$ cat src/rtl/dmem_port_arbiter.sv
// Shares one data-memory port between the CPU MEM stage and an external requester.
// Fixed-latency access sequencing with a bounded-wait override so the external side cannot starve.
module dmem_port_arbiter #(
  parameter int ADDR_W     = 64,
  parameter int DATA_W     = 64,
  parameter int MEM_LAT    = 1,
  parameter int STARVE_MAX = 4
) (
  input  logic              clk,
  input  logic              reset,
  input  logic              i_cpu_req,
  input  logic              i_cpu_we,
  input  logic [ADDR_W-1:0] i_cpu_addr,
  input  logic [DATA_W-1:0] i_cpu_wdata,
  output logic              o_cpu_stall,
  output logic              o_cpu_done,
  output logic [DATA_W-1:0] o_cpu_rdata,
  input  logic              i_ext_req,
  input  logic              i_ext_we,
  input  logic [ADDR_W-1:0] i_ext_addr,
  input  logic [DATA_W-1:0] i_ext_wdata,
  output logic              o_ext_gnt,
  output logic              o_ext_done,
  output logic [DATA_W-1:0] o_ext_rdata,
  output logic              o_mem_read,
  output logic              o_mem_write,
  output logic [ADDR_W-1:0] o_mem_addr,
  output logic [DATA_W-1:0] o_mem_wdata,
  input  logic [DATA_W-1:0] i_mem_rdata
);

  localparam int LAT_W = (MEM_LAT > 1) ? $clog2(MEM_LAT) : 1;
  localparam int SC_W  = $clog2(STARVE_MAX + 1);
  localparam logic [LAT_W-1:0] LAT_INIT = LAT_W'(MEM_LAT - 1);
  localparam logic [SC_W-1:0]  SC_MAX   = SC_W'(STARVE_MAX);

  typedef enum logic [1:0] {
    S_IDLE     = 2'd0,
    S_BUSY_CPU = 2'd1,
    S_BUSY_EXT = 2'd2,
    S_RESP     = 2'd3
  } state_t;

  state_t           r_state;
  logic [LAT_W-1:0] r_lat_cnt;
  logic [SC_W-1:0]  r_starve_cnt;
  logic             w_ext_forced;

  // The CPU loses a contested IDLE cycle only once the external side has waited its full budget.
  assign w_ext_forced = i_ext_req && (r_starve_cnt == SC_MAX);
  assign o_cpu_stall  = i_cpu_req & ~o_cpu_done;

  always_ff @(posedge clk or posedge reset) begin
    if (reset) begin
      r_state      <= S_IDLE;
      r_lat_cnt    <= '0;
      r_starve_cnt <= '0;
      o_cpu_done   <= 1'b0;
      o_ext_done   <= 1'b0;
      o_ext_gnt    <= 1'b0;
      o_cpu_rdata  <= '0;
      o_ext_rdata  <= '0;
      o_mem_read   <= 1'b0;
      o_mem_write  <= 1'b0;
      o_mem_addr   <= '0;
      o_mem_wdata  <= '0;
    end else begin
      o_cpu_done <= 1'b0;
      o_ext_done <= 1'b0;
      unique case (r_state)
        S_IDLE: begin
          if (i_cpu_req && !w_ext_forced) begin
            r_state     <= S_BUSY_CPU;
            r_lat_cnt   <= LAT_INIT;
            o_mem_read  <= ~i_cpu_we;
            o_mem_write <= i_cpu_we;
            o_mem_addr  <= i_cpu_addr;
            o_mem_wdata <= i_cpu_wdata;
            if (!i_ext_req) begin
              r_starve_cnt <= '0;
            end else if (r_starve_cnt != SC_MAX) begin
              r_starve_cnt <= r_starve_cnt + 1'b1;
            end
          end else if (i_ext_req) begin
            r_state      <= S_BUSY_EXT;
            r_lat_cnt    <= LAT_INIT;
            o_ext_gnt    <= 1'b1;
            o_mem_read   <= ~i_ext_we;
            o_mem_write  <= i_ext_we;
            o_mem_addr   <= i_ext_addr;
            o_mem_wdata  <= i_ext_wdata;
            r_starve_cnt <= '0;
          end else begin
            r_starve_cnt <= '0;
          end
        end
        S_BUSY_CPU, S_BUSY_EXT: begin
          if (r_lat_cnt == '0) begin
            if (o_mem_read) begin
              if (r_state == S_BUSY_CPU) begin
                o_cpu_rdata <= i_mem_rdata;
              end else begin
                o_ext_rdata <= i_mem_rdata;
              end
            end
            o_cpu_done  <= (r_state == S_BUSY_CPU);
            o_ext_done  <= (r_state == S_BUSY_EXT);
            o_ext_gnt   <= 1'b0;
            o_mem_read  <= 1'b0;
            o_mem_write <= 1'b0;
            o_mem_addr  <= '0;
            o_mem_wdata <= '0;
            r_state     <= S_RESP;
          end else begin
            r_lat_cnt <= r_lat_cnt - 1'b1;
          end
        end
        S_RESP: begin
          r_state <= S_IDLE;
        end
        default: begin
          r_state <= S_IDLE;
        end
      endcase
    end
  end

endmodule

$ cat config.mk
export PLATFORM = ihp-sg13g2
export DESIGN_NAME = dmem_port_arbiter
export DESIGN_NICKNAME = d
export VERILOG_FILES = /design/src/rtl/dmem_port_arbiter.sv
export SDC_FILE = /design/constraint.sdc
export NUM_CORES = 1
export LEC_CHECK = 0
export BUFFER_PORTS_ARGS = -buffer_cell sg13g2_buf_2
export CAP_MARGIN = 15
export CORE_MARGIN = 30
export CORE_UTILIZATION = 35
export CTS_CLUSTER_DIAMETER = 120
export DETAILED_ROUTE_END_ITERATION = 6
export PLACE_DENSITY = 0.74
export SLEW_MARGIN = 10
export SYNTH_ARGS = -nofsm -noshare
export SYNTH_HDL_FRONTEND = slang
export SYNTH_SLANG_ARGS = --single-unit
$ cat constraint.sdc
create_clock -name clk -period 6.44 [get_ports clk]
set_input_delay 0.644 -clock clk [delete_from_list [all_inputs] [get_ports clk]]
set_output_delay 0.644 -clock clk [all_outputs]
set_load 0.01 [all_outputs]
== Word level (Yosys, flattened, before mapping) ==
Cells that the tools add are included.
Storage, ports and cells
  output and inout bits: 262
  input port bits: 326
  bits in registers: 267
  word-level logic and storage cells: 75
Operators by class
  equal/unequal tests: 10
  add/subtract/negate cells: 2
  reductions and logical operators: 13
  bitwise gates (word level): 6
  multiplexer cells: 32
Operators with widths (count)
  $mux W64: 5
  $pmux W64 S2: 2
  $mux W1: 14
  $reduce_and A4 Y1: 3
  $mux W3: 3
  $pmux W1 S2: 4
  $mux W2: 3
  $ne A2 B2 Y1 const B: 3
  $ne A3 B3 Y1 const B: 2
  $pmux W2 S3: 1
  $reduce_and A2 Y1: 3
  $not A1 Y1: 5
  $eq A2 B2 Y1 const B: 2
  $add A3 B1 Y3 const B: 1
  $eq A3 B3 Y1 const B: 1
  $ne A3 B2 Y1 const B: 1
  $reduce_and A3 Y1: 1
  $eq A2 B1 Y1 const B: 1
  $logic_and A1 B1 Y1: 2
  $logic_not A2 Y1: 1
  $reduce_bool A2 Y1: 1
  $reduce_or A2 Y1: 1
  $and A1 B1 Y1: 1
  $logic_not A1 Y1: 1
  $sub A1 B1 Y1 const B: 1

== Longest topological paths before layout ==
Gate-level depths: netlist of run 1.
  word-level depth: 6
  depth in mapped cells: 9

== Least setup slack after synthesis of run 1 ==
No wires, ideal clock.
  path kind: input to output
  start point: input i_cpu_req
  end point: output o_cpu_stall
  arrival time: 0.783 ns
  path slack: 5.013 ns
  buffers on the path: 0
  cell stages on the path: 2
  required time: 5.796 ns
  path through: inv_1 nor2_1
On the way
  word-level cells in the longest chain between the ends: 1
Ends and longest elaborated chain
  start, declared: line 11  | input logic i_cpu_req,
  $and A1 B1 Y1: line 51  | assign o_cpu_stall = i_cpu_req & ~o_cpu_done;
  end, declared: line 15  | output logic o_cpu_stall,
Every way passes these cells.

== Worst setup path in the final report of run 1 ==
  start point: input i_ext_req
  end point: register o_mem_addr[57]
On the way
  word-level cells in the longest chain between the ends: 5
Ends and longest elaborated chain
  start, declared: line 18  | input logic i_ext_req,
  $logic_and A1 B1 Y1: line 50  | assign w_ext_forced = i_ext_req && (r_starve_cnt == SC_MAX);
  $logic_not A1 Y1: line 72  | if (i_cpu_req && !w_ext_forced) begin
  $logic_and A1 B1 Y1: line 72
  $ne A3 B3 Y1 (no line) or $mux W64 (tied branches)
  $reduce_and A3 Y1 (no line) or $pmux W64 S2 (tied branches)
  end signal, assigned: line 77  | o_mem_addr <= i_cpu_addr;
  end signal, assigned: line 90  | o_mem_addr <= i_ext_addr;
  end, declared: line 27  | output logic [ADDR_W-1:0] o_mem_addr,
Several ways; a longest one is shown, not always the timed one.
A chain may end at the register's enable or synchronous reset.

==> metrics.csv, run 1 <==
metric,value,unit
RSZ-0062 raised after global routing,no,
reg2reg end,o_mem_addr[57]$_DFFE_PP0P_,
PwrDens,236,nW/um^2
"commonest non-fill, non-tap cell in the layout",buf_2,
CTS tree,built,
minimum clock period,2430,ps
Core ar.,62400,sq um
Vias,10800,
Synth Register Bits,266,
Final Hold Fails,0,
setup bufs post-CTS,0,
post-synthesis simple-gate area fraction,21.3,%
Iter 0 DRT Violations,638,
Least-Margin Pin Slew,314,ps
maxcap violations,0,
standard-cell rows,66,
Via density,6.12,
Chip Width,310,um
Ant. Diodes,0,
critical path's top delay family,buffers and inverters,
hold path depth,2,
GRT Util Overall,9.08,%
synth-to-layout area growth,31.3,%
Yosys cell types,22,
Initial Util,35.2,%
Skew-Pair Late Insertion Delay,310,ps
CP Launch Type,input pin,
WL Metal4,1460,um
vias in the first global route,11400,
WP data arrival,2610,ps
Hold Path Class,flop to flop,
"Slowest-stage cell, CP",a21oi_1,
ys flop type,dfrbpq_1,
sw frac,25.8,%
Tcrit/Tclk final,37.7,%
Root Driver,buf_8,
Crit Path Category,input pin to flop,
outcome,finished clean,
Reg power frac,51.3,%
wire length on Metal2,32100,um
final setup TNS,0,ps
Initial DRT Pass Iterations,4,
clock net sink count,266,
Placer Congestion,0.655,
largest family of logic cells by synthesized area,simple AND/OR/NAND/NOR gates,
post-synthesis compound-gate area fraction,0.694,%
CP endpoint kind,flop,
clk slew on worst S/H paths,20,ps
Die Y,310,um
initial antenna violation count,0,
routed wire length,69400,um
Layout fillers,3585,
Max Freq,411,MHz
crit-path max cell delay,230,ps
"commonest cells after routing, fill and taps aside","buf_2 (587), nand3_1 (390), dfrbpq_1 (266), buf_1 (167), nand2_1 (135)",
max_slew headroom,87.5,%
Buf/Inv on CP,8,
total I/O pin count,588,
Logic pwr share,26.1,%
Ys Warns,1,
Post-CTS Resized,0,
ratio of cells with drive above 1 in the final layout,36.3,%
Die ar.,96400,sq um
CP dominant cell by count,buf_1,
H-Tree Level Count,3,
DR WL/cell,39.5,um
Post-Synthesis Cells,1047,
"Remaining Overflow, GRT",0,
Remaining DRCs,0,
max-fanout violation count,0,
Max VDD drop,3520,uV
Pleak,2.32,uW
CTS Hold Bufs,0,
worst path cell trace,buf_2 > and2_1 > a21oi_1 > buf_1 > buf_1 > buf_1 > buf_1 > buf_1 > buf_1 > buf_1 > nand3_1 > nand3_1,
Bufs on Longest Clock Path,3,
WHS,298,ps
"Cell Area, Synth",21900,sq um
"Seq/Total Area, Yosys",59.4,%
Final setup viols,0,
Reg2Reg Setup Slack,4230,ps
"Avg Cell Area, Syn",21.0,sq um
post-route ant nets,0,
Worst Path Required,6620,ps
Pint,5040,uW
HPWL after detailed placement,59000,um
post-synthesis mux area share,10.6,%
r2r startpoint,r_starve_cnt[2]$_DFFE_PP0P_,
"Net Count, Synth",1373,
Tap Cells,0,
first-pass GRT wire length,97200,um
Layout Nets,2079,
Pins Over Slew Limit,0,
WHS Endpoint,o_mem_addr[14]$_DFFE_PP0P_,
clock power share,22.5,%
Metal3 routed WL,35900,um
Final Skew,6.20,ps
Worst Path Max Fanout,8,
post-layout util,46.2,%
# port buffers,587,
post-synthesis xor/xnor area fraction,0,%
R2R depth,11,
largest net degree at the start of global routing,9,
hold path start,o_mem_addr[14]$_DFFE_PP0P_,
Inserted Clock Buffers,43,
sw power,1760,uW
power groups by stage:
stage               Combinational [uW]  Clock (uW)  Sequential [uW]
floorplan                          854           0             3610
global placement                  1740           0             3480
detailed placement                1760           0             3500
CTS                               1770        1550             3490
global route                      1900        1610             3540
finish                            1770        1530             3490
kinds of logic (layout without fill, tap and decap cells):
group | Yosys count | in the layout
AO/OA/AOI/OAI | 15 | 15
buffers and inverters | 97 | 809
flip-flops | 266 | 266
multiplexers | 128 | 128
AND/OR/NAND/NOR | 541 | 541
layout make-up:
cell class | count | area, sq um | area share (%)
Sequential cell | 266 | 13000 | 45.2
Multi-Input combinational cell | 684 | 7150 | 24.8
Timing Repair Buffer | 754 | 6540 | 22.7
Clock buffer | 50 | 2070 | 7.19
Inverter | 4 | 21.8 | 0.0755
Clock inverter | 1 | 5.44 | 0.0189
worst max-delay path by stage:
stage          cells after the start                    endpoint  startpoint
2_1_floorplan                      1        o_cpu_done$_DFF_PP0_       reset
3_3_place_gp                      12  o_mem_addr[55]$_DFFE_PP0P_   i_ext_req
3_5_place_dp                      12  o_mem_addr[57]$_DFFE_PP0P_   i_ext_req
6_report                          12  o_mem_addr[57]$_DFFE_PP0P_   i_ext_req
5_1_grt                           12  o_mem_addr[57]$_DFFE_PP0P_   i_ext_req
4_1_cts                           12  o_mem_addr[57]$_DFFE_PP0P_   i_ext_req
synthesized netlist by cell type (all sizes together), types with 3 or more instances:
library cell,n,share of area (%)
nand3,390,16
dfrbpq,266,59
nand2,135,4.5
mux2,128,11
buf,93,7.9
a21oi,6,0.27
o21ai,6,0.25
inv,4,0.099
nand2b,4,0.17
a21o,3,0.17
nor2,3,0.099
through the flow:
stage	area [sq um]	std cells	worst slack [ps]	total power, uW
final	28800	1759	4010	6800
after global routing	28800	1759	3880	7040
after CTS	28800	1759	4070	6800
after detailed placement	26700	1708	3730	5250
after global placement	26700	1708	3810	5220
after floorplan	21900	1047	1100	4460
state kept, by name, summed over array words and instances (netlist names):
register      cells
r_starve_cnt      3
o_mem_write       1
o_mem_wdata      64
o_mem_read        1
o_ext_rdata      64
o_cpu_rdata      64
r_state           2
o_mem_addr       64
o_ext_gnt         1
o_cpu_done        1
o_ext_done        1
tightest hold or removal path, cell delays in order, from the launching register on:
cell	delay [ps]
dfrbpq_1	170
nand2_1	30
nand3_1	50
metal layers:
metal | vias to the layer above | part of all wire [%] | track usage [%]
Metal2 | 5162 | 46 | 19.7
Metal4 | 2 | 2.1 | 0.0394
Metal3 | 290 | 52 | 16.7
Metal1 | 5317 | - | -
Metal5 | - | 0.012 | 0
(Power assumes the default switching activity.)
==> run 2, diff against run 1 <==
--- a/config.mk
+++ b/config.mk
@@ -11,7 +11,7 @@
 export CORE_UTILIZATION = 35
 export CTS_CLUSTER_DIAMETER = 120
 export DETAILED_ROUTE_END_ITERATION = 6
-export PLACE_DENSITY = 0.74
+export PLACE_DENSITY = 0.76
 export SLEW_MARGIN = 10
 export SYNTH_ARGS = -nofsm -noshare
 export SYNTH_HDL_FRONTEND = slang
==> constraint.sdc (replaced) <==
create_clock -name clk -period 2.1 [get_ports clk]
set_input_delay 0.21 -clock clk [delete_from_list [all_inputs] [get_ports clk]]
set_output_delay 0.21 -clock clk [all_outputs]
set_load 0.01 [all_outputs]
==> run 2 against run 1 <==
Power rose to 3.1 times the previous value. Via count rose by 2.0%. Combinational power grew to 3.2 times the previous value. Sequential power rose to 3.1 times the previous value. Largest cell class unchanged. Critical path type is now flop to flop. First-iteration DRC count rose by 0.31%. Cell area increased by 1.3%. Final cell count is 1.8% higher. Count of clock-buffer cells in the layout stayed put. Die area unchanged. Non-clock buffer count grew 33.
==> metrics.csv, run 2 (synthesized netlist as in run 1, its figures left out) <==
metric,value,unit,change
outcome,finished clean,,
Worst Path Max Fanout,8,,unchanged
Chip Width,310,um,unchanged
CTS Hold Bufs,0,,unchanged
CP Launch Type,flop,,
clock power share,22.4,%,about the same
Skew-Pair Late Insertion Delay,310,ps,about the same
clock net sink count,266,,unchanged
Final setup viols,0,,unchanged
Hold Path Class,input pin to flop,,
PwrDens,719,nW/um^2,+200%
Die Y,310,um,unchanged
CP endpoint kind,flop,,
ratio of cells with drive above 1 in the final layout,36.9,%,+0.52 points
Core ar.,62400,sq um,unchanged
WP data arrival,1740,ps,-870 ps
"commonest non-fill, non-tap cell in the layout",buf_2,,
Logic pwr share,26.7,%,+0.6 points
Worst Setup EP,o_mem_wdata[7]$_DFFE_PP0P_,,
GRT Util Overall,9.41,%,+0.33 points
sw power,5430,uW,+210%
Placement Cell Area,27100,sq um,+1.4%
Final Skew,6.99,ps,+0.787 ps
storage element area,13000,sq um,unchanged
initial antenna violation count,0,,unchanged
Buf/Inv on CP,3,,-5
"Remaining Overflow, GRT",0,,unchanged
routed wire length,72400,um,+4.2%
Pins Over Slew Limit,0,,unchanged
"Design Area, Final",29200,sq um,+1.3%
"commonest cells after routing, fill and taps aside","buf_2 (599), nand3_1 (390), dfrbpq_1 (266), buf_1 (180), nand2_1 (135)",,
top sig layer,Metal5,,
maxcap violations,0,,unchanged
CTS tree,built,,
Max VDD drop,12900,uV,+270%
post-layout power,21000,uW,+210%
first-pass GRT wire length,100000,um,+3.1%
Placer Congestion,0.665,,+1.5%
H-Tree Level Count,3,,unchanged
Worst Path Required,2290,ps,-4330 ps
"Slowest-stage cell, CP",a21oi_2,,
wire length on Metal2,34900,um,+8.8%
Critical Path Source,r_state[0]$_DFFE_PP0P_,,
reg2reg end,o_mem_wdata[7]$_DFFE_PP0P_,,
WL Metal4,1400,um,-4.0%
Tcrit/Tclk final,73.8,%,
standard-cell rows,66,,unchanged
"logic depth of the worst path, buffers included",7,,-5
sw frac,25.9,%,+0.048 points
Layout Nets,2112,,+1.6%
Vias,11000,,+2.0%
setup bufs post-CTS,0,,unchanged
Final Hold Fails,0,,unchanged
Max Freq,645,MHz,
Layout fillers,3487,,-2.7%
crit-path max cell delay,240,ps,about the same
Pleak,2.32,uW,about the same
Pint,15500,uW,+210%
Post-CTS Resized,0,,unchanged
Iter 0 DRT Violations,640,,+0.31%
multi-input logic area,7150,sq um,unchanged
Reg2Reg Setup Slack,550,ps,-3680 ps
Initial DRT Pass Iterations,5,,+1
Initial Util,35.2,%,unchanged
Ant. Diodes,0,,unchanged
vias in the first global route,11600,,+1.3%
# port buffers,587,,unchanged
largest net degree at the start of global routing,9,,unchanged
Least-Margin Pin Slew,408,ps,+93.5 ps
max_slew headroom,83.7,%,-3.7 points
max-fanout violation count,0,,unchanged
total I/O pin count,588,,unchanged
critical path's top delay family,buffers and inverters,,
synth-to-layout area growth,33.0,%,
Via density,6.13,,+0.17%
Bufs on Longest Clock Path,3,,unchanged
Remaining DRCs,0,,unchanged
R2R depth,7,,-4
minimum clock period,1550,ps,
r2r startpoint,r_state[0]$_DFFE_PP0P_,,
hold path depth,3,,+1
Die ar.,96400,sq um,unchanged
Reg power frac,50.9,%,-0.4 points
RSZ-0062 raised after global routing,no,,
DR WL/cell,40.4,um,+2.4%
Crit Path Category,flop to flop,,
Inserted Clock Buffers,43,,unchanged
Root Driver,buf_8,,
Metal3 routed WL,35900,um,about the same
worst path cell trace,or2_1 > a21oi_2 > buf_2 > buf_1 > buf_1 > nand3_1 > nand3_1,,
post-route ant nets,0,,unchanged
HPWL after detailed placement,61100,um,+3.6%
clk slew on worst S/H paths,30,ps,about the same
final setup TNS,0,ps,unchanged
Tap Cells,0,,unchanged
## run 2: cell types whose count changed in the layout (fill, tap and decap cells not counted), sizes merged
cell | before | now
buf | 804 | 837
inv | 5 | 4
## run 2: how the worst min path moves through the flow
stage	from	endpoint	slack [ps]
after detailed placement	o_mem_wdata[9]$_DFFE_PP0P_	o_mem_wdata[9]$_DFFE_PP0P_	300
after global placement	o_mem_wdata[13]$_DFFE_PP0P_	o_mem_wdata[13]$_DFFE_PP0P_	290
after global routing	i_mem_rdata[19]	o_ext_rdata[19]$_DFFE_PP0P_	50
final	i_ext_addr[33]	o_mem_addr[33]$_DFFE_PP0P_	90
after floorplan	r_starve_cnt[2]$_DFFE_PP0P_	r_starve_cnt[2]$_DFFE_PP0P_	290
after CTS	i_ext_wdata[43]	o_mem_wdata[43]$_DFFE_PP0P_	50
## run 2: per-layer routing
| layer | up-vias | track usage [%] |
|---|---|---|
| Metal1 | 5363 | - |
| Metal2 | 5392 | 21.3 |
| Metal3 | 221 | 16.6 |
| Metal4 | 10 | 0.0482 |
| Metal5 | - | 0.0422 |
## run 2: layout make-up
| type | instances | area share [%] |
|---|---|---|
| clock buffer | 50 | 7.10 |
| inverter | 4 | 0.0933 |
| sequential | 266 | 44.7 |
| multi-input combinational | 684 | 24.5 |
| timing repair buffer | 787 | 23.6 |
## run 2: through the flow
stage | utilization (%) | setup WS (ps) | hold WS [ps] | std cells
after floorplan | - | 516 | 291 | 1047
after global placement | 43.4 | 636 | 288 | 1739
after detailed placement | 43.5 | 557 | 295 | 1741
after CTS | 46.8 | 541 | 54.8 | 1791
after global routing | 46.8 | 380 | 45.6 | 1791
final | 46.8 | 550 | 92.1 | 1791
## run 2: worst register-to-register path: cells and delay by family (launching register included)
family | cells | stage delay [ps]
buffers and inverters | 3 | 560
AO/OA/AOI/OAI | 1 | 240
AND/OR/NAND/NOR | 3 | 410
flip-flops | 1 | 230
## run 2: power groups by stage
stage          sequential (uW)  combinational, uW  clock (uW)
3_3_place_gp             10600               5460           0
4_1_cts                  10700               5570        4720
2_1_floorplan            11000               2620           0
5_1_grt                  10800               5960        4910
6_report                 10700               5600        4700
3_5_place_dp             10700               5530           0
